### src/rtl/alu_seq_muldiv_pkg.sv
// Shared definitions for the sequential ALU: opcode encoding (including the
// iterative MULT/MULTU/DIV/DIVU ops), FSM state encoding and the default
// datapath width.
package alu_seq_muldiv_pkg;

  localparam int unsigned W_CPU    = 32;
  localparam int unsigned W_OPCODE = 5;

  localparam logic [W_OPCODE-1:0] OpAdd   = 5'd0;
  localparam logic [W_OPCODE-1:0] OpAddu  = 5'd1;
  localparam logic [W_OPCODE-1:0] OpSub   = 5'd2;
  localparam logic [W_OPCODE-1:0] OpSubu  = 5'd3;
  localparam logic [W_OPCODE-1:0] OpAnd   = 5'd4;
  localparam logic [W_OPCODE-1:0] OpOr    = 5'd5;
  localparam logic [W_OPCODE-1:0] OpXor   = 5'd6;
  localparam logic [W_OPCODE-1:0] OpNor   = 5'd7;
  localparam logic [W_OPCODE-1:0] OpNand  = 5'd8;
  localparam logic [W_OPCODE-1:0] OpSlt   = 5'd9;
  localparam logic [W_OPCODE-1:0] OpSltu  = 5'd10;
  localparam logic [W_OPCODE-1:0] OpSll   = 5'd11;
  localparam logic [W_OPCODE-1:0] OpSrl   = 5'd12;
  localparam logic [W_OPCODE-1:0] OpSra   = 5'd13;
  localparam logic [W_OPCODE-1:0] OpMult  = 5'd14;
  localparam logic [W_OPCODE-1:0] OpMultu = 5'd15;
  localparam logic [W_OPCODE-1:0] OpDiv   = 5'd16;
  localparam logic [W_OPCODE-1:0] OpDivu  = 5'd17;

  typedef enum logic [2:0] {StIdle, StMul, StDiv, StFix, StOut} state_e;

endpackage

### src/rtl/alu_muldiv_core.sv
// Iterative multiply/divide datapath.
// Ports:
//   clk_i, rst_ni       clock, asynchronous active-low reset
//   start_i             latch operands and begin W iterations
//   is_div_i            1: restoring divide, 0: shift-add multiply
//   is_signed_i         operands are two's complement
//   a_i, b_i            operands (multiplicand/dividend, multiplier/divisor)
//   done_o              high during the last iteration; results valid next cycle
//   hi_o, lo_o          sign-corrected product high/low or remainder/quotient
//   ovf_o               signed INT_MIN / -1
module alu_muldiv_core #(
  parameter int unsigned W = 32
) (
  input  logic         clk_i,
  input  logic         rst_ni,
  input  logic         start_i,
  input  logic         is_div_i,
  input  logic         is_signed_i,
  input  logic [W-1:0] a_i,
  input  logic [W-1:0] b_i,
  output logic         done_o,
  output logic [W-1:0] hi_o,
  output logic [W-1:0] lo_o,
  output logic         ovf_o
);

  localparam int unsigned CntW = $clog2(W);

  logic            run_q, run_d;
  logic [CntW-1:0] cnt_q, cnt_d;
  logic            div_q, div_d;
  logic            neg_q, neg_d;       // negate product / quotient
  logic            neg_rem_q, neg_rem_d;
  logic            ovf_q, ovf_d;
  logic [W-1:0]    mag_q, mag_d;       // |multiplicand| or |divisor|
  logic [W-1:0]    hi_q, hi_d;         // product high / partial remainder
  logic [W-1:0]    lo_q, lo_d;         // multiplier / dividend -> quotient

  logic            sa, sb;
  logic [W-1:0]    abs_a, abs_b;
  logic [W:0]      sum, trial;
  logic [2*W-1:0]  prod;

  assign done_o = run_q && (cnt_q == CntW'(W - 1));

  always_comb begin
    sa    = is_signed_i & a_i[W-1];
    sb    = is_signed_i & b_i[W-1];
    abs_a = sa ? -a_i : a_i;
    abs_b = sb ? -b_i : b_i;
    sum   = {1'b0, hi_q} + (lo_q[0] ? {1'b0, mag_q} : '0);
    // Negative trial (top bit set) means the divisor does not fit: restore.
    trial = {hi_q, lo_q[W-1]} - {1'b0, mag_q};

    run_d     = run_q;
    cnt_d     = cnt_q;
    div_d     = div_q;
    neg_d     = neg_q;
    neg_rem_d = neg_rem_q;
    ovf_d     = ovf_q;
    mag_d     = mag_q;
    hi_d      = hi_q;
    lo_d      = lo_q;

    if (start_i) begin
      run_d     = 1'b1;
      cnt_d     = '0;
      div_d     = is_div_i;
      neg_d     = sa ^ sb;
      neg_rem_d = sa;
      ovf_d     = is_div_i && is_signed_i && (a_i == {1'b1, {(W-1){1'b0}}}) && (b_i == '1);
      mag_d     = is_div_i ? abs_b : abs_a;
      hi_d      = '0;
      lo_d      = is_div_i ? abs_a : abs_b;
    end else if (run_q) begin
      cnt_d = cnt_q + CntW'(1);
      if (done_o) run_d = 1'b0;
      if (div_q) begin
        if (!trial[W]) begin
          hi_d = trial[W-1:0];
          lo_d = {lo_q[W-2:0], 1'b1};
        end else begin
          hi_d = {hi_q[W-2:0], lo_q[W-1]};
          lo_d = {lo_q[W-2:0], 1'b0};
        end
      end else begin
        hi_d = sum[W:1];
        lo_d = {sum[0], lo_q[W-1:1]};
      end
    end
  end

  always_comb begin
    prod = {hi_q, lo_q};
    if (div_q) begin
      lo_o = neg_q ? -lo_q : lo_q;
      hi_o = neg_rem_q ? -hi_q : hi_q;
    end else begin
      {hi_o, lo_o} = neg_q ? -prod : prod;
    end
    ovf_o = ovf_q;
  end

  always_ff @(posedge clk_i or negedge rst_ni) begin
    if (!rst_ni) begin
      run_q     <= 1'b0;
      cnt_q     <= '0;
      div_q     <= 1'b0;
      neg_q     <= 1'b0;
      neg_rem_q <= 1'b0;
      ovf_q     <= 1'b0;
      mag_q     <= '0;
      hi_q      <= '0;
      lo_q      <= '0;
    end else begin
      run_q     <= run_d;
      cnt_q     <= cnt_d;
      div_q     <= div_d;
      neg_q     <= neg_d;
      neg_rem_q <= neg_rem_d;
      ovf_q     <= ovf_d;
      mag_q     <= mag_d;
      hi_q      <= hi_d;
      lo_q      <= lo_d;
    end
  end

endmodule

### src/rtl/alu_seq_muldiv.sv
// Registered ALU with iterative multiply/divide behind valid/ready handshakes.
// Ports:
//   clk, rst_n              clock, asynchronous active-low reset
//   in_valid / in_ready     operation handshake (ready only when idle)
//   alu_op, A, B            opcode and operands, latched at accept
//   out_valid / out_ready   result handshake; outputs held until consumed
//   R, R_hi                 result (LO / quotient), HI / remainder
//   overflow, isZero        signed overflow, R == 0
//   div_zero, busy          divide by zero, FSM not idle
module alu_seq_muldiv
  import alu_seq_muldiv_pkg::*;
#(
  parameter int unsigned W    = W_CPU,
  parameter int unsigned W_OP = W_OPCODE
) (
  input  logic            clk,
  input  logic            rst_n,
  input  logic            in_valid,
  output logic            in_ready,
  input  logic [W_OP-1:0] alu_op,
  input  logic [W-1:0]    A,
  input  logic [W-1:0]    B,
  output logic            out_valid,
  input  logic            out_ready,
  output logic [W-1:0]    R,
  output logic [W-1:0]    R_hi,
  output logic            overflow,
  output logic            isZero,
  output logic            div_zero,
  output logic            busy
);

  localparam int unsigned W_SH = $clog2(W);

  state_e        state_q, state_d;
  logic [W-1:0]  r_q, r_d, r_hi_q, r_hi_d;
  logic          ovf_q, ovf_d, dz_q, dz_d;

  logic [W_OPCODE-1:0] op;
  logic                op_in_range, is_mul, is_div, is_signed;
  logic [W-1:0]        sum, diff, alu_r;
  logic [W_SH-1:0]     shamt;
  logic                alu_ovf;
  logic                core_start, core_done, core_ovf;
  logic [W-1:0]        core_hi, core_lo;

  assign op          = alu_op[W_OPCODE-1:0];
  assign op_in_range = (alu_op >> W_OPCODE) == '0;
  assign is_mul      = op_in_range && (op == OpMult || op == OpMultu);
  assign is_div      = op_in_range && (op == OpDiv || op == OpDivu);
  assign is_signed   = (op == OpMult) || (op == OpDiv);
  assign sum         = A + B;
  assign diff        = A - B;
  assign shamt       = B[W_SH-1:0];

  always_comb begin
    alu_r   = '0;
    alu_ovf = 1'b0;
    if (op_in_range) begin
      case (op)
        OpAdd: begin
          alu_r   = sum;
          alu_ovf = (A[W-1] == B[W-1]) && (sum[W-1] != A[W-1]);
        end
        OpSub: begin
          alu_r   = diff;
          alu_ovf = (A[W-1] != B[W-1]) && (diff[W-1] != A[W-1]);
        end
        OpAddu:  alu_r = sum;
        OpSubu:  alu_r = diff;
        OpAnd:   alu_r = A & B;
        OpOr:    alu_r = A | B;
        OpXor:   alu_r = A ^ B;
        OpNor:   alu_r = ~(A | B);
        OpNand:  alu_r = ~(A & B);
        OpSlt:   alu_r = {{(W-1){1'b0}}, ($signed(A) < $signed(B))};
        OpSltu:  alu_r = {{(W-1){1'b0}}, (A < B)};
        OpSll:   alu_r = A << shamt;
        OpSrl:   alu_r = A >> shamt;
        OpSra:   alu_r = $signed(A) >>> shamt;
        default: ;
      endcase
    end
  end

  always_comb begin
    state_d    = state_q;
    r_d        = r_q;
    r_hi_d     = r_hi_q;
    ovf_d      = ovf_q;
    dz_d       = dz_q;
    core_start = 1'b0;
    unique case (state_q)
      StIdle: begin
        if (in_valid) begin
          if (is_mul) begin
            core_start = 1'b1;
            state_d    = StMul;
          end else if (is_div && B != '0) begin
            core_start = 1'b1;
            state_d    = StDiv;
          end else if (is_div) begin
            r_d     = '1;
            r_hi_d  = A;
            ovf_d   = 1'b0;
            dz_d    = 1'b1;
            state_d = StOut;
          end else begin
            r_d     = alu_r;
            r_hi_d  = '0;
            ovf_d   = alu_ovf;
            dz_d    = 1'b0;
            state_d = StOut;
          end
        end
      end
      StMul, StDiv: if (core_done) state_d = StFix;
      StFix: begin
        r_d     = core_lo;
        r_hi_d  = core_hi;
        ovf_d   = core_ovf;
        dz_d    = 1'b0;
        state_d = StOut;
      end
      StOut:   if (out_ready) state_d = StIdle;
      default: state_d = StIdle;
    endcase
  end

  always_ff @(posedge clk or negedge rst_n) begin
    if (!rst_n) begin
      state_q <= StIdle;
      r_q     <= '0;
      r_hi_q  <= '0;
      ovf_q   <= 1'b0;
      dz_q    <= 1'b0;
    end else begin
      state_q <= state_d;
      r_q     <= r_d;
      r_hi_q  <= r_hi_d;
      ovf_q   <= ovf_d;
      dz_q    <= dz_d;
    end
  end

  alu_muldiv_core #(
    .W(W)
  ) u_core (
    .clk_i      (clk),
    .rst_ni     (rst_n),
    .start_i    (core_start),
    .is_div_i   (is_div),
    .is_signed_i(is_signed),
    .a_i        (A),
    .b_i        (B),
    .done_o     (core_done),
    .hi_o       (core_hi),
    .lo_o       (core_lo),
    .ovf_o      (core_ovf)
  );

  assign in_ready  = (state_q == StIdle);
  assign out_valid = (state_q == StOut);
  assign busy      = (state_q != StIdle);
  assign R         = r_q;
  assign R_hi      = r_hi_q;
  assign overflow  = ovf_q;
  assign div_zero  = dz_q;
  assign isZero    = (r_q == '0);

endmodule
### config.mk
export PLATFORM = asap7
export DESIGN_NAME = alu_seq_muldiv
export DESIGN_NICKNAME = d
export VERILOG_FILES = /design/src/rtl/alu_seq_muldiv_pkg.sv /design/src/rtl/alu_muldiv_core.sv /design/src/rtl/alu_seq_muldiv.sv
export SDC_FILE = /design/constraint.sdc
export NUM_CORES = 1
export LEC_CHECK = 0
export BUFFER_PORTS_ARGS = -buffer_cell BUFx4_ASAP7_75t_R
export CAP_MARGIN = 20
export CORE_MARGIN = 1
export CORE_UTILIZATION = 58
export CORNER = WC
export CTS_CLUSTER_SIZE = 10
export DETAILED_ROUTE_END_ITERATION = 10
export PLACE_DENSITY = 0.81
export SYNTH_ARGS = -nofsm -noshare
export SYNTH_HDL_FRONTEND = slang
export SYNTH_SLANG_ARGS = --single-unit
export TNS_END_PERCENT = 100
### constraint.sdc
# times in ps, capacitances in fF
create_clock -name clk -period 970 [get_ports clk]
set_input_delay 97 -clock clk [delete_from_list [all_inputs] [get_ports clk]]
set_output_delay 97 -clock clk [all_outputs]
set_load 2 [all_outputs]
; Word-level counts from Yosys, hierarchy flattened
; Index checks and enable logic that the tools add are counted.
; W data, S select, Z words.
[classes]
addsub = 10
n_lt_le_gt_ge = 2
n_eq_ne = 33
n_shift = 3
n_mux = 55
n_bitwise = 8
reduce_logical = 22
[ops]
columns = op, n
row1 = $mux W32, 24
row2 = $pmux W32 S12, 1
row3 = $neg A32 Y32, 4
row4 = $pmux W32 S2, 2
row5 = $eq A32 B32 Y1 const B, 2
row6 = $lt A32 B32 Y1, 2
row7 = $mux W64, 1
row8 = $neg A64 Y64, 1
row9 = $not A32 Y32, 2
row10 = $eq A5 B4 Y1 const B, 8
row11 = $add A32 B33 Y33, 1
row12 = $sub A33 B32 Y33, 1
row13 = $add A32 B32 Y32, 1
row14 = $and A32 B32 Y32, 1
row15 = $logic_not A32 Y1, 1
row16 = $or A32 B32 Y32, 1
row17 = $reduce_bool A32 Y1, 1
row18 = $shl A32 B5 Y32, 1
row19 = $shr A32 B5 Y32, 1
row20 = $sshr A32 B5 Y32, 1
row21 = $sub A32 B32 Y32, 1
row22 = $xor A32 B32 Y32, 1
row23 = $eq A5 B3 Y1 const B, 4
row24 = $mux W1, 16
row25 = other kinds (26), 54
[word_totals]
ff_bits = 175
inputBits = 73
word_cells = 147

; Longest topological paths before layout
; Gate-level depths: netlist of run 1.
[depth]
ltp_word = 9
depth_mapped = 19
depth_no_buf = 15

; Hierarchy
; A second synthesis of run 1 with hierarchy kept.
[hier_totals]
hier_cells = 3773
area_unflattened_um2 = 436.831
[by_module_without_submodules]
columns = mod, n_inst, cells_per_inst, area_each_um2
row1 = alu_muldiv_core, 1, 1914, 228.964
row2 = alu_seq_muldiv, 1, 1859, 207.867

; Worst setup path before layout of run 1
; OpenSTA, ideal clock, no wires.
[synth_path]
path_kind = register to register
startpoint = register u_core.lo_q[0]
endpoint = register u_core.hi_q[31]
arrival_time_ps = 943.2
required_time_ps = 958.8
slack_ps = 15.6
stages_incl_launch_ff = 19
synth_period_minus_slack_ps = 954.4
path_cell_list = DFFASRHQNx1 BUFx2 BUFx2 BUFx2 BUFx2 BUFx2 OR3x1 FAx1 OA211x2 OR4x1 AO31x2 AO32x1 AND3x1 OA22x2 AND3x1 OR4x1 OA211x2 OA211x2 BUFx2
[synth_between]
elab_chain_cells = 5
[synth_lines]
columns = item, line_no
row1 = "start, declared", alu_muldiv_core.sv:37  ; logic [W-1:0] lo_q, lo_d;
row2 = "start signal, assigned", alu_muldiv_core.sv:124  ; lo_q <= lo_d;
row3 = $mux W32, alu_muldiv_core.sv:51  ; sum = {1'b0, hi_q} + (lo_q[0] ? {1'b0, mag_q} : '0);
row4 = $add A32 B33 Y33, alu_muldiv_core.sv:51
row5 = $mux W32, alu_muldiv_core.sv:78  ; if (div_q) begin
row6 = $mux W32, alu_muldiv_core.sv:75  ; end else if (run_q) begin
row7 = $mux W32, alu_muldiv_core.sv:65  ; if (start_i) begin
row8 = "end signal, assigned", alu_muldiv_core.sv:123  ; hi_q <= hi_d;
row9 = "end, declared", alu_muldiv_core.sv:36  ; logic [W-1:0] hi_q, hi_d;
; No other way between the ends. The select of a mux whose other input is x is not followed.
; A chain may end at the register's enable or synchronous reset.

; Worst setup path in the final report of run 1
[layout_path]
startpoint = register u_core.mag_q[0]
endpoint = register u_core.hi_q[10]
[layout_between]
elab_chain_cells = 5
elab_cells_between_ends = 7
classes_between = add/sub (2) / mux (5)
[layout_lines]
columns = item, line_no
row1 = "start, declared", alu_muldiv_core.sv:35  ; logic [W-1:0] mag_q, mag_d;
row2 = "start signal, assigned", alu_muldiv_core.sv:122  ; mag_q <= mag_d;
row3 = $mux W32 / $sub A33 B32 Y33 (equally long branches), "alu_muldiv_core.sv:51, alu_muldiv_core.sv:53"
row4 = $add A32 B33 Y33 / $mux W32 (equally long branches), "alu_muldiv_core.sv:51, alu_muldiv_core.sv:79"
row5 = $mux W32 *, alu_muldiv_core.sv:78
row6 = $mux W32 *, alu_muldiv_core.sv:75
row7 = $mux W32 *, alu_muldiv_core.sv:65
; Mark *: on every way between the ends. The rest lies on a longest branch, timed or not. The select of a mux whose other input is x is not followed.

==> results of run 1 <==
==> cell families after synthesis <==
kind of cell             after synthesis  share of synthesized area (%)
buffers and inverters                628                           8.85
AO/OA/AOI/OAI                       1330                           34.8
adder cells (fa/ha/maj)              121                           3.79
AND/OR/NAND/NOR                     1154                           24.4
other                                  1                         0.0102
flip-flops                           175                           15.5
XOR/XNOR                             335                           12.6
==> registers in the layout, indices dropped and copies added (netlist names) <==
signal,cells
u_core.div_q,1
state_q,3
u_core.mag_q,32
u_core.neg_rem_q,1
div_zero,1
u_core.ovf_o,1
u_core.hi_q,32
u_core.run_q,1
u_core.lo_q,32
R_hi,32
u_core.cnt_q,5
R,32
overflow,1
u_core.neg_q,1
==> critical path, cell delays in order, from the launching register on <==
cell and delay, ps:
DFFASRHQNx1 113, INVx1 37, AND2x2 43, FAx1 54, MAJx2 54, OA211x2 39
OR3x1 45, AO21x1 48, AO221x1 53, AND3x1 88, OR2x2 134, AND2x2 57
XNOR2x2 52, AO222x2 63
==> layer usage <==
| layer | track usage, % | wire [um] | vias up |
|---|---|---|---|
| M4 | 8.22 | 2770 | 510 |
| M2 | 40.7 | 3910 | 20900 |
| M7 | 0.118 | 9 | - |
| M3 | 38.2 | 6700 | 4455 |
| M5 | 4.32 | 511 | 27 |
| M1 | - | - | 13300 |
| M6 | 0.00722 | 23 | 2 |
==> power by group <==
group	internal [W]	switching [W]	total, W
Clock	0.000110	0.0000821	0.000192
Sequential	0.000279	0.000118	0.000397
Combinational	0.000832	0.000733	0.00157
==> stage by stage <==
step           area [um^2]  worst slack (ps)  instances  power, W  hold slack (ps)
5_1_grt                447              57.8       4079   0.00221             14.0
3_5_place_dp           438              75.6       4046   0.00193             87.2
3_3_place_gp           438              73.9       4046   0.00192             87.3
2_1_floorplan          434              15.6       3918   0.00169             68.8
6_report               447              67.5       4079   0.00216             15.0
4_1_cts                447              90.3       4079   0.00213             16.1
==> layout make-up <==
cell class | count | area share [%]
clock inverter | 11 | 0.617
sequential | 175 | 14.8
timing repair buffer | 228 | 4.89
clock buffer | 21 | 1.33
tie | 175 | 1.71
tap | 251 | 1.64
inverter | 278 | 2.74
multi-input combinational | 2940 | 72.2
==> what timing repair did <==
action / CTS / global route
endpoints found under the hold margin: 32 / 0
hold buffers: 1 / 0
setup endpoints to repair: 0 / 0
==> cell usage in the layout, fill, tap and decap left out, types with 34 or more instances in the layout <==
cell,Yosys,routed
OAI21x1,76,76
AO32x1,66,66
OA211x2,232,232
AND4x1,61,61
NAND2x1,215,215
XOR2x2,71,71
AO21x1,419,419
AO221x1,90,90
INVx1,278,273
DFFASRHQNx1,175,175
AND3x1,132,132
AND2x2,290,290
NOR2x1,145,145
OR3x1,124,124
BUFx4,0,141
MAJx2,117,117
BUFx2,342,61
OR4x1,34,34
XNOR2x2,261,261
OR2x2,103,103
TIEHIx1,1,175
AOI21x1,75,75
OA21x2,247,247
==> worst min-delay path by stage <==
| stage | endpoint | slack, ps | start |
|---|---|---|---|
| 6_report | u_core.cnt_q[3]$_DFFE_PN0P_ | 15 | rst_n |
| 5_1_grt | u_core.cnt_q[2]$_DFFE_PN0P_ | 14 | rst_n |
| 4_1_cts | u_core.cnt_q[3]$_DFFE_PN0P_ | 16 | rst_n |
| 3_5_place_dp | R_hi[0]$_DFFE_PN0P_ | 87 | R_hi[0]$_DFFE_PN0P_ |
| 3_3_place_gp | R_hi[0]$_DFFE_PN0P_ | 87 | R_hi[0]$_DFFE_PN0P_ |
| 2_1_floorplan | R[0]$_DFFE_PN0P_ | 69 | rst_n |
==> qor.yml, run 1 <==
die_w_um: 29.1
finalSetupViolations: 0
drt_iter0_drc: 1267
synth_commonest_cells: "AO21x1, BUFx2, AND2x2"
ys_warn_count: 1
netlist.area_leader.share_pct: 15.5
timing.rr.start: "u_core.mag_q[0]$_DFFE_PN0P_"
grt_start_max_net_pins: 88
cap_violations: 0
yosysMostFrequentCell: "AO21x1"
tns_ps: 0
worstRegToRegCells: 13
ys_ff_latch: 175
clock-sinks: 175
cts_tree: "done"
area_growth_pct: 4.67
worstSetupEndpoint: "u_core.hi_q[10]$_DFFE_PN0P_"
cp.required_ps: 1076
coreArea_um2: 730
die_area_um2: 848
diodes: 0
slew_viol_final: 0
synthDistinctLibCells: 42
period_share_pct: 93.0
cp_max_fo: 29
synth_area_leaders: "DFFASRHQNx1, XNOR2x2, AO21x1"
cts_resized: 0
cts_buffer_depth: 2
multi_input_area_um2: 323
grt_pass1_vias: 32500
maxSlewHeadroom_pct: 21.1
clock_latency_ps: 124
dr.pass1.iters: 6
fin_nets: 3892
critPathLaunchType: "flip-flop"
synthFlopType: "DFFASRHQNx1"
portBuffers: 142
seq_area_frac_synth_pct: 15.5
p_per_area_nw_per_um2: 4830
wl_um: 13900
cts_setup_buffers: 0
htree_levels: 4
grt_pass1_wl_um: 19800
start_util_pct: 58.4
core.rowCount: 100
post-route-drc-count: 0
yosys.area.top_type: "DFFASRHQNx1"
status: "complete, no violations"
grt.total_usage_pct: 18.7
async_flop_share_pct: 100
fillCellCount: 4007
reg2reg_slack_ps: 68
gp_congestion: 0.715
arrival_ps: 1008
post_drt_wl_per_cell_um: 3.41
netlist_instances: 3744
finalWorstPathRequiredPeriod_ps: 902
root_buffer: "BUFx8"
startpoint: "u_core.mag_q[0]$_DFFE_PN0P_"
regArea_um2: 66.3
hold_viol_final: 0
ir_drop_mv: 3.83
clk_pin_slew_ps: 22
fin_util_pct: 61.2
path_class: "flip-flop to flip-flop"
hold_class: "input port to async pin"
worst_pin_slew_ps: 252
fp.dieH_um: 29.1
grt-ovfl-total: 0
rsz0062_at_grt: "no"
vias: 39200
ant_nets: 0
p_leak_nw: 4880
fmax_mhz: 1110
io_pins: 143
worstReg2RegEnd: "u_core.hi_q[10]$_DFFE_PN0P_"
vias_per_cell: 9.61
end_kind: "flip-flop"
syn_area_um2: 427
dp.final_hpwl_um: 10800
finClkSkew_ps: 12.6
avgSynthCellArea_um2: 0.114
numCtsBuffers: 17
drive_above_1_share_pct: 42.6
Note: power is estimated with default switching activity, not from simulation.
==> run 2: changes to the inputs <==
BUFFER_PORTS_ARGS = not set   (was -buffer_cell BUFx4_ASAP7_75t_R)
CORE_UTILIZATION = 59   (was 58)
DONT_BUFFER_PORTS = 1   (was not set)
PLACE_DENSITY = not set   (was 0.81)
PLACE_DENSITY_LB_ADDON = 0.25   (was not set)
==> qor.yml, run 2 (synthesis gave the netlist of run 1 again) <==
status: "finished, violations left"
violations: "slew limit"
maxSlewHeadroom_pct: -6.80  # -28 points
path_class: "flip-flop to flip-flop"
grt.total_usage_pct: 19.4  # +0.63 points
grt_use_m3_pct: 36.0  # -2.1 points
fmax_mhz: 1130  # +2.1%
fin_hold_ws_ps: 4.43  # -10.6 ps
finalWorstPathRequiredPeriod_ps: 884  # -18.2 ps
grt_pass1_vias: 30900  # -4.7%
cp_max_fo: 29  # unchanged
period_share_pct: 91.2  # -1.9 points
finalSetupViolations: 0  # unchanged
vias: 38400  # -1.9%
post-route-drc-count: 0  # unchanged
vias_per_cell: 9.81  # +2.1%
grt_pass1_wl_um: 19700  # -0.26%
end_kind: "flip-flop"
fp.dieH_um: 28.9  # -0.79%
final_cell_mix: "AO21x1, AND2x2, INVx1"
use_m2_pct: 44.6  # +3.9 points
arrival_ps: 992  # -16 ps
cap_violations: 0  # unchanged
wl_um: 14000  # +0.78%
core.rowCount: 99  # -1.0%
start_util_pct: 59.5  # +1.1 points
clk_pin_slew_ps: 22  # about the same
grt-ovfl-total: 0  # unchanged
clock_latency_ps: 124  # about the same
fin_util_pct: 60.3  # -0.90 points
critPathLaunchType: "flip-flop"
rsz0062_at_grt: "no"
power_w: 0.00208  # -3.7%
die_w_um: 28.9  # -0.79%
htree_levels: 4  # unchanged
area_growth_pct: 1.29
die_area_um2: 835  # -1.6%
cts_tree: "done"
coreArea_um2: 717  # -1.8%
io_pins: 143  # unchanged
drive_above_1_share_pct: 40.2  # -2.4 points
root_buffer: "BUFx8"
finClkSkew_ps: 11.2  # -1.43 ps
ant_nets: 0  # unchanged
cp.required_ps: 1078  # +2 ps
hold_class: "input port to async pin"
dp.final_hpwl_um: 10900  # +0.56%
p_per_area_nw_per_um2: 4810  # -0.44%
portBuffers: 0  # -100%
hold_viol_final: 0  # unchanged
grt_start_max_net_pins: 176  # +100%
dr.pass1.iters: 5  # -1
post_drt_wl_per_cell_um: 3.58  # +4.8%
drt_iter0_drc: 1361  # +7.4%
gp_congestion: 0.698  # -2.4%
grt_busiest_layer: "M2"
use_m4_pct: 11.0  # +2.8 points
tns_ps: 0  # unchanged
fin_nets: 3737  # -4.0%
final_common_cell: "AO21x1"
cts_buffer_depth: 2  # unchanged
finish.instance_area_um2: 432  # -3.2%
place_area_um2: 422  # -3.7%
slew_viol_final: 30  # +30
worst_pin_slew_ps: 342  # +89.4 ps
ir_drop_mv: 4.07  # +6.2%
p_leak_nw: 4640  # -5.0%
diodes: 0  # unchanged
cts_setup_buffers: 0  # unchanged
numCtsBuffers: 17  # unchanged
clock-sinks: 175  # unchanged
## run 2: cell count changes in the layout (fill, tap and decap cells not counted), sizes merged
cell | before | now
CKINVDC | 7 | 10
BUF | 249 | 90
INV | 282 | 283
## run 2: timing repair
action,in CTS,in global routing
hold endpoints to repair,176,54
hold buffers,2,1
setup endpoints to repair,0,0
## run 2: final timing paths
kind / from / end / slack, ps / cells past startpoint
min reg2reg: R_hi[0]$_DFFE_PN0P_ / R_hi[0]$_DFFE_PN0P_ / 85 / 1
min: rst_n / u_core.mag_q[9]$_DFFE_PN0P_ / 4 / 2
min in group clk: A[24] / R_hi[24]$_DFFE_PN0P_ / 12 / 2
max in group asynchronous: rst_n / u_core.mag_q[26]$_DFFE_PN0P_ / 731 / 4
max: u_core.mag_q[0]$_DFFE_PN0P_ / u_core.hi_q[10]$_DFFE_PN0P_ / 86 / 13
max reg2reg: u_core.mag_q[0]$_DFFE_PN0P_ / u_core.hi_q[10]$_DFFE_PN0P_ / 86 / 13
## run 2: layout make-up
cell class / count / area, um^2
Tap cell: 248 / 7.23
Clock buffer: 17 / 5.31
Multi-Input combinational cell: 2940 / 323
Fill cell: 4142 / 285
Timing Repair Buffer: 73 / 6.88
Tie cell: 175 / 7.65
Inverter: 278 / 12.2
Sequential cell: 175 / 66.3
Clock inverter: 15 / 4.04
## run 2: through the flow
| stage | setup WS, ps | instances |
|---|---|---|
| finish | 85.8 | 3921 |
| global route | 68.9 | 3921 |
| CTS | 99.8 | 3918 |
| detailed placement | 108 | 3884 |
| global placement | 121 | 3884 |
| floorplan | 15.6 | 3918 |
## run 2: routing by layer
layer | vias up | wire (um)
M7 | - | 20
M5 | 30 | 410
M6 | 4 | 20
M2 | 20600 | 4300
M1 | 13000 | -
M3 | 4404 | 6260
M4 | 391 | 3020
## run 2: report_power, final
group          internal (W)  leakage (nW)  switching (W)
Sequential         0.000279           406       0.000118
Clock              0.000106           160      0.0000942
Combinational      0.000780          4070       0.000699
Total               0.00116          4640       0.000911
## run 2: worst max-delay path, cell delays in order (launching register included)
cell and delay (ps):
DFFASRHQNx1 122, INVx1 42, AND2x2 40, FAx1 36, MAJx2 55, OA211x2 49
OR3x1 64, AO21x1 53, AOI221x1 39, AO211x2 74, OR2x2 111, AND2x2 56
XNOR2x2 52, AO222x2 63
==> run 3: changes to the inputs <==
CORE_UTILIZATION = 65   (was 59)
clock period = 1060 ps   (was 970 ps; I/O delays follow)
==> qor.yml, run 3 (synthesis gave the netlist of run 1 again) <==
root_buffer: "BUFx8"
intPower_w: 0.00107  # -8.5%
cp_max_fo: 29  # unchanged
switchingPower_w: 0.000824  # -9.6%
start_util_pct: 65.7  # +6.2 points
finalSetupViolations: 0  # unchanged
end_kind: "flip-flop"
clk_pin_slew_ps: 21  # about the same
wl_m2_um: 3800  # -12%
sw_frac_of_total_pct: 43.5  # -0.30 points
grt_pass1_vias: 32400  # +4.6%
finalWorstPathRequiredPeriod_ps: 893  # +8.82 ps
grt-ovfl-total: 0  # unchanged
p_leak_nw: 4590  # -1.1%
path_class: "flip-flop to flip-flop"
crit_top_cell: "AND2x2"
worst_pin_slew_ps: 281  # -60.3 ps
arrival_ps: 1005  # +12 ps
cp.required_ps: 1172  # +93 ps
p_per_area_nw_per_um2: 4430  # -8.0%
gp_congestion: 0.707  # +1.3%
timing.rr.start: "u_core.mag_q[0]$_DFFE_PN0P_"
status: "complete, no violations"
numCtsBuffers: 17  # unchanged
critPathMaxStageDelay_ps: 120  # about the same
grt.total_usage_pct: 21.0  # +1.6 points
setup_slack_ps: 167  # +81.2 ps
die_w_um: 27.6  # -4.4%
vias: 39100  # +1.8%
ant_nets: 0  # unchanged
core.rowCount: 94  # -5.1%
finClkSkew_ps: 18.0  # +6.75 ps
finish.instance_area_um2: 428  # -1.0%
power_frac_comb_pct: 71.6  # +0.3 points
regArea_um2: 66.3  # unchanged
critPathLaunchType: "flip-flop"
drive_above_1_share_pct: 39.8  # -0.33 points
dr.pass1.iters: 7  # +2
htree_levels: 4  # unchanged
tns_ps: 0  # unchanged
period_share_pct: 84.3  # -6.9 points
diodes: 0  # unchanged
power_w: 0.00189  # -8.9%
final_cell_mix: "AO21x1, AND2x2, INVx1"
crit_family: "simple AND/OR/NAND/NOR gates"
final_common_cell: "AO21x1"
slew_viol_final: 0  # -100%
cp_cell_sequence: "INVx1 -> AND2x2 -> FAx1 -> MAJx2 -> OA211x2 -> OR3x1 -> AO21x1 -> AO221x1 -> AND3x1 -> OR2x2 -> AND2x2 -> XNOR2x2 -> AO222x2"
cts_buffer_depth: 2  # unchanged
place_ws_ps: 132  # +24.2 ps
portBuffers: 0  # unchanged
fillCellCount: 3533  # -15%
clock-sinks: 175  # unchanged
wl_um: 14000  # about the same
route.m4.wl_um: 3310  # +9.7%
fmax_mhz: 1120  # -0.99%
grt_start_max_net_pins: 176  # unchanged
seqPwrFrac_pct: 19.5  # +0.4 points
ir_drop_mv: 2.21  # -46%
area_growth_pct: 0.256
path_buf_inv: 1  # unchanged
die_area_um2: 763  # -8.6%
cp_slowest_cell: "OR2x2"
hold_class: "input port to async pin"
coreArea_um2: 650  # -9.4%
vias_per_cell: 10.1  # +2.6%
io_pins: 143  # unchanged
dp.final_hpwl_um: 10800  # -1.1%
drt_iter0_drc: 1417  # +4.1%
post_drt_wl_per_cell_um: 3.61  # +0.84%
startpoint: "u_core.mag_q[0]$_DFFE_PN0P_"
fp.dieH_um: 27.6  # -4.4%
rsz0062_at_grt: "no"
place_area_um2: 420  # -0.47%
route.m3.wl_um: 6170  # -1.3%
clockPowerShare_pct: 9.0  # -0.6 points
cap_violations: 0  # unchanged
hold_viol_final: 0  # unchanged
multi_input_area_um2: 323  # unchanged
instances_no_fill: 3889  # -0.82%
maxSlewHeadroom_pct: 12.0  # +19 points
grt_pass1_wl_um: 19800  # +0.26%
clock_latency_ps: 129  # +4 ps
cts_tree: "done"
post-route-drc-count: 0  # unchanged
fin_nets: 3717  # -0.54%
place_inst: 3853  # -0.80%
-- run 3: final timing paths --
check                                               to  slack (ps)  cells past startpoint
max                        u_core.hi_q[10]$_DFFE_PN0P_         167                     13
min                        u_core.cnt_q[0]$_DFFE_PN0P_           1                      2
max reg2reg                u_core.hi_q[10]$_DFFE_PN0P_         167                     13
min reg2reg                        R_hi[0]$_DFFE_PN0P_          88                      1
max in group asynchronous            R[27]$_DFFE_PN0P_         810                      4
min in group clk                  R_hi[26]$_DFFE_PN0P_          17                      2
-- run 3: timing repair --
action / CTS / global route
endpoints found under the hold margin: 175 / 38
setup buffers: 0 / 0
hold buffers: 1 / 1
endpoints found under the setup margin: 0 / 0
-- run 3: layout make-up --
cell class | instances | share of cell area (%)
Tie cell | 175 | 1.79
Timing Repair Buffer | 53 | 1.21
Multi-Input combinational cell | 2940 | 75.4
Clock buffer | 22 | 1.41
Clock inverter | 10 | 0.221
Tap cell | 236 | 1.61
Inverter | 278 | 2.86
Sequential cell | 175 | 15.5
-- run 3: per-stage QoR --
stage | utilization (%) | hold WS [ps]
finish | 65.9 | 1.08
global route | 65.9 | 2.19
CTS | 65.7 | 9.85
detailed placement | 64.6 | 87.8
global placement | 64.6 | 85.8
floorplan | - | 77.8
-- run 3: per-layer routing --
layer / vias to the layer above / part of all wire [%] / GRT usage (%)
M1: 12900 / - / -
M2: 20500 / 27 / 44.7
M3: 5036 / 44 / 38.7
M4: 594 / 24 / 14.5
M5: 84 / 4.1 / 5.08
M6: 6 / 1.0 / 0.998
M7: - / 0.16 / 0.292
-- run 3: power groups by stage --
stage               sequential [W]  combinational, W  clock, W
floorplan                 0.000299           0.00125         0
global placement          0.000365           0.00130         0
detailed placement        0.000368           0.00132         0
CTS                       0.000365           0.00133  0.000169
global route              0.000372           0.00139  0.000175
finish                    0.000368           0.00136  0.000170
